## src/rtl/ram_access_arbiter.sv

```systemverilog
// ram_access_arbiter: two-requester arbiter sequencing setup/strobe/hold SRAM accesses; `ARB_FIXED_PRIO_EN selects fixed priority (requester 0 wins)
module ram_access_arbiter #(
  parameter int STROBE_CYC = 2,
  parameter int ADDR_W     = 17
) (
  input  logic              clk,
  input  logic              rst,
  input  logic              req0,
  input  logic              wr0,
  input  logic [ADDR_W-1:0] addr0,
  input  logic [15:0]       wdata0,
  output logic              ack0,
  input  logic              req1,
  input  logic              wr1,
  input  logic [ADDR_W-1:0] addr1,
  input  logic [15:0]       wdata1,
  output logic              ack1,
  output logic [15:0]       rdata,
  output logic              ram_re,
  output logic              ram_we,
  output logic [ADDR_W-1:0] ram_addr,
  output logic [15:0]       ram_wdata,
  input  logic [15:0]       ram_rdata,
  output logic              busy,
  output logic              owner
);
  typedef enum logic [2:0] {IDLE, SETUP, STROBE, HOLD, DONE} state_t;
  state_t state_q, state_d;
  logic [ADDR_W-1:0] addr_q, addr_d;
  logic [15:0] wdata_q, wdata_d, rdata_q, rdata_d;
  logic [3:0] cnt_q, cnt_d;
  logic op_q, op_d, owner_q, owner_d, re_q, re_d, we_q, we_d, ack0_q, ack0_d, ack1_q, ack1_d;
  logic take, gnt;
`ifdef ARB_FIXED_PRIO_EN
  // requester 0 always wins a tie, so requester 1 wins only when alone
  assign gnt = ~req0;
`else
  logic rr_q, rr_d;
  // on a tie the requester that did not win last time is granted
  assign gnt = (req0 & req1) ? ~rr_q : req1;
  assign rr_d = take ? gnt : rr_q;
  // round-robin history; reset to 1 so requester 0 wins the first tie
  always_ff @(posedge clk or posedge rst)
    if (rst) rr_q <= 1'b1;
    else rr_q <= rr_d;
`endif
  assign take = (state_q == IDLE) & (req0 | req1);
  // state register
  always_ff @(posedge clk or posedge rst)
    if (rst) state_q <= IDLE;
    else state_q <= state_d;
  // next-state: only IDLE looks at requests; STROBE exits when the counter reaches 0
  always_comb begin
    state_d = state_q;
    case (state_q)
      IDLE:    state_d = take ? SETUP : IDLE;
      SETUP:   state_d = STROBE;
      STROBE:  state_d = (cnt_q == 4'd0) ? HOLD : STROBE;
      HOLD:    state_d = DONE;
      default: state_d = IDLE;
    endcase
  end
  // output/datapath next values: winner copies latched on entry to SETUP, strobes and acks registered
  always_comb begin
    addr_d  = take ? (gnt ? addr1 : addr0) : addr_q;
    wdata_d = take ? (gnt ? wdata1 : wdata0) : wdata_q;
    op_d    = take ? (gnt ? wr1 : wr0) : op_q;
    owner_d = take ? gnt : owner_q;
    cnt_d   = (state_q == SETUP) ? 4'(STROBE_CYC - 1) :
              (state_q == STROBE && cnt_q != 4'd0) ? cnt_q - 4'd1 : cnt_q;
    re_d    = (state_d == STROBE) & ~op_q;
    we_d    = (state_d == STROBE) & op_q;
    rdata_d = (state_q == HOLD && !op_q) ? ram_rdata : rdata_q;
    ack0_d  = (state_d == DONE) & ~owner_q;
    ack1_d  = (state_d == DONE) & owner_q;
  end
  // datapath and output registers
  always_ff @(posedge clk or posedge rst)
    if (rst) begin
      addr_q  <= '0;
      wdata_q <= '0;
      rdata_q <= '0;
      cnt_q   <= '0;
      op_q    <= 1'b0;
      owner_q <= 1'b0;
      re_q    <= 1'b0;
      we_q    <= 1'b0;
      ack0_q  <= 1'b0;
      ack1_q  <= 1'b0;
    end else begin
      addr_q  <= addr_d;
      wdata_q <= wdata_d;
      rdata_q <= rdata_d;
      cnt_q   <= cnt_d;
      op_q    <= op_d;
      owner_q <= owner_d;
      re_q    <= re_d;
      we_q    <= we_d;
      ack0_q  <= ack0_d;
      ack1_q  <= ack1_d;
    end
  assign ram_addr  = addr_q;
  assign ram_wdata = wdata_q;
  assign ram_re    = re_q;
  assign ram_we    = we_q;
  assign rdata     = rdata_q;
  assign ack0      = ack0_q;
  assign ack1      = ack1_q;
  assign owner     = owner_q;
  assign busy      = state_q != IDLE;
endmodule

```

## config.mk

```make
export PLATFORM = asap7
export DESIGN_NAME = ram_access_arbiter
export DESIGN_NICKNAME = d
export VERILOG_FILES = /design/src/rtl/ram_access_arbiter.sv
export SDC_FILE = /design/constraint.sdc
export NUM_CORES = 1
export LEC_CHECK = 0
export BUFFER_PORTS_ARGS = -buffer_cell BUFx2_ASAP7_75t_R
export CORE_MARGIN = 2
export CORE_UTILIZATION = 45
export CORNER = BC
export DETAILED_ROUTE_END_ITERATION = 10
export GPL_TIMING_DRIVEN = 0
export PLACE_DENSITY = 0.74
export SYNTH_ARGS = -nofsm -noshare
export SYNTH_HDL_FRONTEND = slang
export SYNTH_SLANG_ARGS = --single-unit
export TNS_END_PERCENT = 1
```

## constraint.sdc

```tcl
# times in ps, capacitances in fF
create_clock -name clk -period 225 [get_ports clk]
set_input_delay 11.25 -clock clk [delete_from_list [all_inputs] [get_ports clk]]
set_output_delay 11.25 -clock clk [all_outputs]
set_load 5 [all_outputs]
```

== Yosys cells after proc, flatten, opt, wreduce, memory -nomap -nowiden ==
Cells that the tools add are included.
Word-level totals
  bits in writable memories: 0
  output and inout port bits: 55
  bits in read-only memories: 0
  latch bits: 0
  register bits: 63
  word-level logic and storage cells: 45
  input bits: 88
  memories kept: 0
Cells by class
  shift-type cells: 0
  multiply operators: 0
  add/sub/neg operators: 1
  bitwise operators: 10
  equal/unequal tests: 5
  order comparisons: 0
  divide/modulo/power cells: 0
  reduce and logical (&&, ||, !) cells: 8
  muxes and demuxes: 9
Operator list (count)
  $mux W17: 1
  $mux W16: 1
  $pmux W3 S4: 1
  $eq A3 B2 Y1 const B: 3
  $mux W4: 2
  $and A1 B1 Y1: 6
  $logic_not A4 Y1: 1
  $mux W1: 4
  $reduce_bool A4 Y1: 1
  $sub A4 B1 Y4 const B: 1
  $eq A3 B1 Y1 const B: 1
  $eq A3 B3 Y1 const B: 1
  $logic_not A3 Y1: 1
  $not A1 Y1: 3
  $reduce_bool A3 Y1: 1
  $logic_and A1 B1 Y1: 2
  $reduce_bool A2 Y1: 1
  $logic_not A1 Y1: 1
  $or A1 B1 Y1: 1

== Depth between registers and ports, before layout ==
Gate-level depths: netlist of run 1.
  depth after elaboration: 6
  gate-level depth with buffers: 6
  gate-level depth less buffers: 4

== Least setup slack after synthesis of run 1 ==
No wires, ideal clock.
  path type: register to register
  start point: register state_q[2]
  end point: register addr_q[10] (netlist: ram_addr[10])
  path buffers: 2
  cell stages (with the launch flop): 6
  library setup time: 14.6 ps
  arrival: 144.0 ps
  setup slack: 66.4 ps
  clock period less this slack: 158.6 ps
  required time: 210.4 ps
  cell sequence: DFFASRHQNx1 AND3x4 BUFx4f BUFx3 AO21x1 OA21x2
Between the ends
  longest elaborated chain between the ends: 2
RTL lines
  start: declaration: RTL line 28  | state_t state_q, state_d;
  start signal: assignment: RTL line 51  | else state_q <= state_d;
  $logic_not A3 Y1: RTL line 47  | assign take = (state_q == IDLE) & (req0 | req1);
  $and A1 B1 Y1: RTL line 47
  end signal: assignment: RTL line 91  | addr_q <= addr_d;
  end: declaration: RTL line 29  | logic [ADDR_W-1:0] addr_q, addr_d;
No other way between the ends.
A chain may end at the register's enable or synchronous reset.

== Final worst setup path of run 1 ==
  start point: register state_q[0]
  end point: output port busy
Between the ends
  longest elaborated chain between the ends: 1
RTL lines
  $reduce_bool A3 Y1: RTL line 110  | assign busy = state_q != IDLE;
  end: declaration: RTL line 24  | output logic busy,
No other way between the ends.

==> results of run 1 <==
through the flow:
step	setup TNS (ps)	hold WS [ps]	cell area, sq um
2_1_floorplan	0	16.13	52.09
3_3_place_gp	-3.928	27.78	64.59
3_5_place_dp	0	27.91	64.92
4_1_cts	0	0.02170	71.56
5_1_grt	0	-0.4479	72.73
6_report	0	2.790	72.73
area by class of cell:
cell class | count | area [sq um]
Clock inverter | 2 | 0.1458
Clock buffer | 14 | 1.385
Multi-Input combinational cell | 200 | 19.89
Tap cell | 76 | 2.216
Timing Repair Buffer | 228 | 16.87
Sequential cell | 63 | 23.88
Tie cell | 63 | 2.756
Inverter | 65 | 2.901
Buffer | 28 | 2.683
Fill cell | 569 | 34.20
power groups by stage:
stage          combinational (mW)  clock, mW  sequential, mW
2_1_floorplan                1.25          0           0.834
3_3_place_gp                 1.59          0           0.842
3_5_place_dp                 1.60          0           0.842
4_1_cts                      1.64      0.291           0.828
5_1_grt                      1.71      0.308           0.840
6_report                     1.64      0.289           0.829
worst paths after layout:
| path | slack (ps) | cells past startpoint | from | endpoint |
|---|---|---|---|---|
| max in group asynchronous | 133 | 5 | rst | rr_q |
| worst min register to register | 39 | 1 | op_q | ram_we |
| worst max register to register | 45 | 6 | state_q[2] | rdata[4] |
| min in group asynchronous | 12 | 4 | rst | rdata[9] |
| worst max-delay path | 18 | 4 | state_q[0] | busy |
| worst min-delay path | 3 | 4 | wdata0[11] | ram_wdata[11] |
flip-flops by register name, indices dropped and copies added, names as in the netlist:
name,count
ram_we,1
op_q,1
ram_addr,17
rr_q,1
owner,1
cnt_q,4
ram_wdata,16
ack1,1
state_q,3
ram_re,1
ack0,1
rdata,16
logic make-up after synthesis:
group	Yosys count	synth area share, %
DFF	63	48.36
and+or+nand+nor	37	7.086
AOI/OAI and AO/OA	162	32.86
xor gates and xnor gates	1	0.3248
other	1	0.08857
buffers and inverters	93	11.28
metal layers:
| metal | up-vias | track usage, % | share of wire [%] |
|---|---|---|---|
| M7 | - | 0 | 0 |
| M2 | 2351 | 15.25 | 33 |
| M6 | 0 | 0 | 0 |
| M3 | 347 | 14.53 | 45 |
| M4 | 90 | 4.875 | 14 |
| M1 | 1734 | - | - |
| M5 | 0 | 4.166 | 7.3 |
synthesized netlist by cell type (all sizes together):
library cell  count  share of area, %
AND5              1              0.24
OR3               2              0.35
AO22              1              0.27
TIEHI             1             0.089
OA21             52                11
NAND2            21               3.8
AND2              1              0.18
AOI21             4              0.94
BUF              28               5.4
AND4              2              0.41
OAI21             1              0.24
NOR2              2              0.35
AO21             68                12
INV              65               5.8
AO32              1              0.24
AND3              4              0.94
DFFASRHQN        63                48
OR4               1              0.24
XNOR2             1              0.32
OA211            34               8.0
OR2               3              0.53
AOI211            1              0.35
critical path: stages (launching register included):
cell	delay [ps]
DFFASRHQNx1	59
AND3x4	33
BUFx2	25
INVx1	11
BUFx2	20
==> reports/metrics.cfg, run 1 <==
[logic_synthesis]
synth.yosys.warnings = 1
avgSynthCellArea_sq_um = 0.1383
register_area_share_after_synthesis_pct = 48.36
netlist_instances = 357
yosysUniqueCellTypes = 28
postSynthRegisterBits = 63
synth_area_sq_um = 49.38

[pwr]
p_seq_share_pct = 30.1
power_frac_comb_pct = 59.4
power_per_cell_area_mw_per_mm2 = 37860
netSwitchingPower_mw = 1.129
power_frac_clock_pct = 10.5
switching_share_pct = 40.99
finalPower_mw = 2.754
irDropWorstVdd_mv = 14.36
power.internal_mw = 1.625
power.static_leakage_nw = 35.25

[layout]
diodes = 0
layout.core_utilization_pct = 68.01
post_layout_nonfiller_instances = 739
mostFrequentLayoutCell = BUFx2
syn2layout_area_growth_pct = 47.27
drive_above_1_share_pct = 55.81
most-common-layout-cells = 252 x BUFx2, 68 x AO21x1, 63 x DFFASRHQNx1, 63 x TIEHIx1, 61 x INVx1
finalNetCount = 746

[grt]
number_of_global_route_vias_before_repair = 4301
grt_remaining_overflow = 0
grt_first_pass_wirelength_microns = 2144
globalRouteTotalUtil_pct = 7.827
pin_count_of_the_biggest_net_entering_global_routing = 36

[setup_path]
cp-end-kind = primary output
timing.critical_path.from_type = flip-flop
critical_path.max_fanout = 10
path_class = flip-flop to primary output
worst-endpoint-required_ps = 214
worstPathArrival_ps = 196

[die]
die_w_microns = 14.48
num_ports = 143
dieHeight_microns = 14.48
core-area_sq_um = 106.9
die-area_sq_um = 209.5
fp-row-count = 38
initial_core_util_pct = 46.18

[sta]
hold_viol_final = 0
report.final.slew_viol_count = 0
tightestPinTransition_ps = 117.4
finalCritPeriodShare_pct = 92.18
max_slew_margin_pct = 63.32
grt_setup_unrepaired = false
clock.fmax_ghz = 4.821
worst_slack_ps = 17.60
skew_ps = 3.949
number_of_setup_violations_in_the_final_report = 0
period_minus_ws_final_ps = 207.4

[placement]
dp_hpwl_microns = 1044
post-place-ws_ps = 55.09
buffer_ports.inserted = 141
gp_congestion = 0.5381
place.detailed.instances = 637

[drt]
route.layer.m2.wl_microns = 470
vias_per_cell = 6.119
post_drt_wl_per_cell_microns = 1.911
vias = 4522
drt_first_pass_iters = 4
drt_iter0_drc = 80
detail-route-antenna-nets = 0
routed_wirelength_microns = 1412
dr_wl_m4_microns = 198
drc_violation_count_after_routing = 0
m3WireLength_microns = 639

[clock_tree]
cts.hold.buffers_added = 70
clock-sinks = 63
depth_of_the_cts_h_tree = 3
root_buffer = BUFx2
cts_tree = done
postCtsSetupRepairBufs = 0
skew_pair_late_insertion_delay_ps = 45
path_clk_slew_ps = 24
cts.repair.resized = 0
cts.path.max_buffers = 2
tritoncts.num_buffers = 9

[outcome]
result_of_the_run = finished clean

[job]
drv_cap = 0

[worst_hold_path]
holdCritPathClass = primary input to flip-flop

Note: power is estimated with default switching activity, not from simulation.
==> run 2: changes to the inputs <==
==> constraint.sdc (replaced) <==
# times in ps, capacitances in fF
create_clock -name clk -period 225 [get_ports clk]
set_input_delay 22.5 -clock clk [delete_from_list [all_inputs] [get_ports clk]]
set_output_delay 22.5 -clock clk [all_outputs]
set_load 5 [all_outputs]
==> run 2 against run 1 <==
Hold slack lost 0.39 ps. Clock power about the same. Sequential share of layout area up 1.3 points. First-iteration DRC count is 6.3% lower. Wire length fell by 4.7%. Critical endpoint unchanged. Highest routed layer unchanged.
==> reports/metrics.cfg, run 2 (synthesized netlist as in run 1, its figures left out) <==
[layout]
sequential_cell_area_sq_um = 23.88  ; unchanged
fillCellCount = 584  ; was 569
drive_above_1_share_pct = 53.19  ; was 55.81%
diodes = 0  ; unchanged
mostFrequentLayoutCell = BUFx2  ; unchanged
most-common-layout-cells = 214 x BUFx2, 68 x AO21x1, 63 x DFFASRHQNx1, 63 x TIEHIx1, 61 x INVx1  ; was 252 x BUFx2, 68 x AO21x1, 63 x DFFASRHQNx1, 63 x TIEHIx1, 61 x INVx1
fin_area_sq_um = 70.04  ; was 72.73 sq um
multi_input_logic_area_sq_um = 19.89  ; unchanged
syn2layout_area_growth_pct = 41.84  ; was 47.27%
number_of_flip_flops_under_the_largest_register_name = 17  ; unchanged
finalNetCount = 709  ; was 746

[setup_path]
critical_path.max_fanout = 10  ; unchanged
worst_path_max_delay_cell = DFFASRHQNx1  ; unchanged
worstPathArrival_ps = 189  ; was 196 ps
worst_path_dominant_cell_family = flip-flops  ; unchanged
critical-path-max-stage-delay_ps = 59  ; about the same
worstPathCellList = AND3x4 -> BUFx2 -> INVx1 -> BUFx2  ; unchanged
crit_top_cell = BUFx2  ; unchanged
cp-end-kind = primary output  ; unchanged
path_class = flip-flop to primary output  ; unchanged
worst-endpoint-required_ps = 203  ; was 214 ps
critical_path.n_buffers_inverters = 3  ; unchanged
timing.critical_path.from_type = flip-flop  ; unchanged

[pwr]
finalPower_mw = 2.733  ; was 2.754 mW
power.static_leakage_nw = 33.68  ; was 35.25 nW
power_per_cell_area_mw_per_mm2 = 39020  ; was 37860 mW/mm^2
irDropWorstVdd_mv = 14.14  ; was 14.36 mV

[sta]
clock.fmax_ghz = 4.738  ; was 4.821 GHz
number_of_setup_violations_in_the_final_report = 0  ; unchanged
finalCritPeriodShare_pct = 93.81  ; was 92.18%
grt_setup_unrepaired = false  ; unchanged
max_slew_margin_pct = 62.52  ; was 63.32%
report.final.slew_viol_count = 0  ; unchanged
period_minus_ws_final_ps = 211.1  ; was 207.4 ps
hold_viol_final = 0  ; unchanged
skew_ps = 3.807  ; was 3.949 ps
tightestPinTransition_ps = 119.9  ; was 117.4 ps

[drt]
drc_violation_count_after_routing = 0  ; unchanged
post_drt_wl_per_cell_microns = 1.917  ; was 1.911 microns
routed_wirelength_microns = 1346  ; was 1412 microns
detail-route-antenna-nets = 0  ; unchanged
vias = 4349  ; was 4522
m3WireLength_microns = 586  ; was 639 microns
dr_wl_m4_microns = 191  ; was 198 microns
drt_iter0_drc = 75  ; was 80
route.layer.m2.wl_microns = 465  ; was 470 microns
drt_first_pass_iters = 4  ; unchanged
vias_per_cell = 6.195  ; was 6.119

[clock_tree]
cts.repair.resized = 0  ; unchanged
depth_of_the_cts_h_tree = 3  ; unchanged
cts.path.max_buffers = 2  ; unchanged
skew_pair_late_insertion_delay_ps = 45  ; about the same
root_buffer = BUFx2  ; unchanged
cts_tree = done  ; unchanged
tritoncts.num_buffers = 9  ; unchanged
path_clk_slew_ps = 23  ; was 24 ps
clock-sinks = 63  ; unchanged

[worst_hold_path]
holdCritPathClass = primary input to flip-flop  ; unchanged

[outcome]
result_of_the_run = finished clean  ; unchanged

[job]
drv_cap = 0  ; unchanged

[grt]
grt_remaining_overflow = 0  ; unchanged
number_of_global_route_vias_before_repair = 4069  ; was 4301
grt_first_pass_wirelength_microns = 2048  ; was 2144 microns
globalRouteTotalUtil_pct = 7.524  ; was 7.827%
busiest_layer = M2  ; unchanged
pin_count_of_the_biggest_net_entering_global_routing = 36  ; unchanged
globalRoutem4Util_pct = 4.632  ; was 4.875%
use_m3_pct = 13.79  ; was 14.53%
global_route.usage.m2_pct = 14.86  ; was 15.25%

[die]
die_w_microns = 14.48  ; unchanged
die-area_sq_um = 209.5  ; unchanged
initial_core_util_pct = 46.18  ; unchanged
core-area_sq_um = 106.9  ; unchanged
fp-row-count = 38  ; unchanged
dieHeight_microns = 14.48  ; unchanged
num_ports = 143  ; unchanged

[placement]
gp_congestion = 0.5381  ; unchanged
buffer_ports.inserted = 141  ; unchanged
placed_cell_area_sq_um = 64.92  ; unchanged
dp_hpwl_microns = 1044  ; unchanged

## run 2: cell count changes in the layout (fill, tap and decap cells not counted), sizes merged
cell	delta
BUF	-37
## run 2: power breakdown
group          switching [mW]  total [mW]  leakage, nW  internal, mW
clock                   0.149       0.287         1.11         0.138
combinational           0.870        1.62         25.1         0.753
sequential             0.0998       0.824         7.49         0.724
## run 2: final timing paths
check	start	depth (start not counted)	end	slack [ps]
worst min-delay path	wdata0[3]	3	ram_wdata[3]	2
min in group asynchronous	rst	3	rdata[9]	11
worst min register to register	op_q	1	ram_we	39
worst max register to register	state_q[2]	5	ram_addr[6]	51
max in group asynchronous	rst	4	rr_q	132
worst max-delay path	state_q[2]	4	busy	14
## run 2: layer usage
metal	vias to the layer above	share of wire (%)
M3	319	44
M7	-	0
M4	87	14
M1	1660	-
M6	0	0
M5	0	7.6
M2	2283	35
## run 2: what timing repair did
item	CTS	global route
hold buffers	25	23
endpoints found under the hold margin	22	23
endpoints found under the setup margin	0	1
setup buffers	0	1
## run 2: final cells by class
class | instances | share of cell area, %
multi-input cells | 200 | 28.39
well taps | 76 | 3.164
clock inverters | 2 | 0.2082
tie cells | 63 | 3.934
inverters | 65 | 4.142
flip-flops and latches | 63 | 34.10
plain buffers | 28 | 3.830
clock buffers | 14 | 1.978
repair buffers | 191 | 20.25
## run 2: worst min-delay path, delay by kind of cell
family | cells | cell delay, ps
AO/OA/AOI/OAI | 2 | 29
buffers and inverters | 1 | 10
## run 2: per-stage QoR
step / setup WS (ps) / cells / util, % / hold WS, ps / setup TNS, ps
finish: 13.92 / 702 / 65.50 / 2.398 / 0
floorplan: 35.97 / 419 / - / 27.38 / 0
global placement: -15.18 / 636 / 60.40 / 39.03 / -15.18
global route: 4.349 / 702 / 65.50 / 0.06962 / 0
CTS: 8.065 / 678 / 63.85 / 0.08962 / 0
detailed placement: 55.09 / 637 / 60.72 / 39.16 / 0
==> run 3: changes to the inputs <==
==> constraint.sdc (replaced) <==
# times in ps, capacitances in fF
create_clock -name clk -period 225 [get_ports clk]
set_input_delay 22.5 -clock clk [delete_from_list [all_inputs] [get_ports clk]]
set_output_delay 22.5 -clock clk [all_outputs]
set_load 1 [all_outputs]
==> run 3 against run 2 <==
Wire length shrank 0.15%. Clock skew is essentially flat. Hold slack is essentially flat. First-iteration DRC count grew 40%.
==> reports/metrics.cfg, run 3 (synthesized netlist as in run 1, its figures left out) <==
[placement]
post-place-ws_ps = 55.09  ; unchanged
buffer_ports.inserted = 141  ; unchanged
dp_hpwl_microns = 1044  ; unchanged
gp_congestion = 0.5381  ; unchanged

[sta]
fin_worst_hold_slack_ps = 2.445  ; was 2.398 ps
worst_slack_ps = 16.26  ; was 13.92 ps
number_of_setup_violations_in_the_final_report = 0  ; unchanged
grt_setup_unrepaired = false  ; unchanged
finalCritPeriodShare_pct = 92.77  ; was 93.81%
tightestPinTransition_ps = 120.0  ; was 119.9 ps
report.final.slew_viol_count = 0  ; unchanged
max_slew_margin_pct = 62.51  ; was 62.52%
period_minus_ws_final_ps = 208.7  ; was 211.1 ps
clock.fmax_ghz = 4.791  ; was 4.738 GHz
hold_viol_final = 0  ; unchanged
skew_ps = 3.843  ; was 3.807 ps

[pwr]
irDropWorstVdd_mv = 12.56  ; was 14.14 mV
finalPower_mw = 2.445  ; was 2.733 mW
power_per_cell_area_mw_per_mm2 = 34960  ; was 39020 mW/mm^2
power.static_leakage_nw = 33.60  ; was 33.68 nW

[layout]
number_of_flip_flops_under_the_largest_register_name = 17  ; unchanged
mostFrequentLayoutCell = BUFx2  ; unchanged
syn2layout_area_growth_pct = 41.66  ; was 41.84%
finalNetCount = 708  ; was 709
diodes = 0  ; unchanged
fillCellCount = 585  ; was 584
most-common-layout-cells = 214 x BUFx2, 68 x AO21x1, 63 x DFFASRHQNx1, 63 x TIEHIx1, 61 x INVx1  ; unchanged
drive_above_1_share_pct = 53.12  ; was 53.19%

[grt]
globalRouteTotalUtil_pct = 7.524  ; unchanged
grt_remaining_overflow = 0  ; unchanged
number_of_global_route_vias_before_repair = 4069  ; unchanged
pin_count_of_the_biggest_net_entering_global_routing = 36  ; unchanged
grt_first_pass_wirelength_microns = 2048  ; unchanged

[setup_path]
timing.critical_path.from_type = flip-flop  ; unchanged
worst_path_max_delay_cell = DFFASRHQNx1  ; unchanged
worstPathArrival_ps = 186  ; was 189 ps
critical-path-max-stage-delay_ps = 59  ; about the same
worst-endpoint-required_ps = 203  ; about the same
crit_top_cell = BUFx2  ; unchanged
cp-end-kind = primary output  ; unchanged
path_class = flip-flop to primary output  ; unchanged
critical_path.max_fanout = 10  ; unchanged
worst_path_dominant_cell_family = flip-flops  ; unchanged
worstPathCellList = AND3x4 -> BUFx2 -> INVx1 -> BUFx2  ; unchanged
critical_path.n_buffers_inverters = 3  ; unchanged

[clock_tree]
cts.repair.resized = 0  ; unchanged
depth_of_the_cts_h_tree = 3  ; unchanged
postCtsSetupRepairBufs = 0  ; unchanged
path_clk_slew_ps = 23  ; about the same
cts.path.max_buffers = 2  ; unchanged
clock-sinks = 63  ; unchanged
skew_pair_late_insertion_delay_ps = 45  ; about the same
root_buffer = BUFx2  ; unchanged
tritoncts.num_buffers = 9  ; unchanged
cts_tree = done  ; unchanged

[drt]
drt_first_pass_iters = 4  ; unchanged
vias = 4330  ; was 4349
m3WireLength_microns = 585  ; was 586 microns
route.layer.m2.wl_microns = 462  ; was 465 microns
vias_per_cell = 6.177  ; was 6.195
drc_violation_count_after_routing = 0  ; unchanged
dr_wl_m4_microns = 193  ; was 191 microns
post_drt_wl_per_cell_microns = 1.917  ; about the same
detail-route-antenna-nets = 0  ; unchanged
drt_iter0_drc = 105  ; was 75
routed_wirelength_microns = 1344  ; was 1346 microns

[die]
core-area_sq_um = 106.9  ; unchanged
num_ports = 143  ; unchanged
die_w_microns = 14.48  ; unchanged
initial_core_util_pct = 46.18  ; unchanged
fp-row-count = 38  ; unchanged
dieHeight_microns = 14.48  ; unchanged
die-area_sq_um = 209.5  ; unchanged

[worst_hold_path]
holdCritPathClass = primary input to flip-flop  ; unchanged

[outcome]
result_of_the_run = finished clean  ; unchanged

[job]
drv_cap = 0  ; unchanged

run 3: changes by cell type in the layout (fill, tap and decap cells not counted):
cell   before  now
BUFx3       6    5
run 3: repair_timing:
action / 4_1_cts / 5_1_grt
hold endpoints to repair: 22 / 23
hold buffers: 25 / 23
endpoints found under the setup margin: 0 / 0
run 3: metrics by stage:
step / setup TNS [ps] / util (%) / instances / instance area, sq um
after floorplan: 0 / - / 419 / 52.09
after global placement: -15.18 / 60.40 / 636 / 64.59
after detailed placement: 0 / 60.72 / 637 / 64.92
after CTS: 0 / 63.85 / 678 / 68.28
after global routing: 0 / 65.42 / 701 / 69.95
final: 0 / 65.42 / 701 / 69.95
run 3: area by class of cell:
cell class / instances / area (sq um) / share of cell area (%)
tie cells: 63 / 2.756 / 3.939
inverters: 65 / 2.901 / 4.148
flip-flops and latches: 63 / 23.88 / 34.14
clock inverters: 2 / 0.1458 / 0.2084
clock buffers: 14 / 1.385 / 1.980
well taps: 76 / 2.216 / 3.168
repair buffers: 190 / 14.10 / 20.15
multi-input cells: 200 / 19.89 / 28.43
plain buffers: 28 / 2.683 / 3.835
run 3: worst reg2reg max path, stage delays in order, from the launching register on:
cell	delay [ps]
DFFASRHQNx1	58
AND3x4	30
BUFx4f	20
BUFx3	21
AO21x1	15
OA21x2	16
run 3: final timing paths:
check / from / end / slack (ps) / depth (start not counted)
max: state_q[0] / busy / 16 / 4
min: wdata0[3] / ram_wdata[3] / 2 / 3
max reg2reg: state_q[2] / ram_addr[6] / 50 / 5
min reg2reg: op_q / ram_we / 39 / 1
max in group asynchronous: rst / rr_q / 133 / 4
min in group asynchronous: rst / rdata[9] / 11 / 3
run 3: per-layer routing:
metal | global-route usage [%] | vias to the layer above | share of wire [%]
M1 | - | 1658 | -
M2 | 14.86 | 2276 | 34
M3 | 13.79 | 309 | 44
M4 | 4.632 | 87 | 14
M5 | 4.070 | 0 | 7.7
M6 | 0 | 0 | 0
M7 | 0 | - | 0
run 3: power breakdown:
part           switching, mW  internal (mW)  total, mW
registers              0.104          0.724      0.828
logic                  0.590          0.741       1.33
clock network          0.149          0.138      0.287
total                  0.842           1.60       2.45
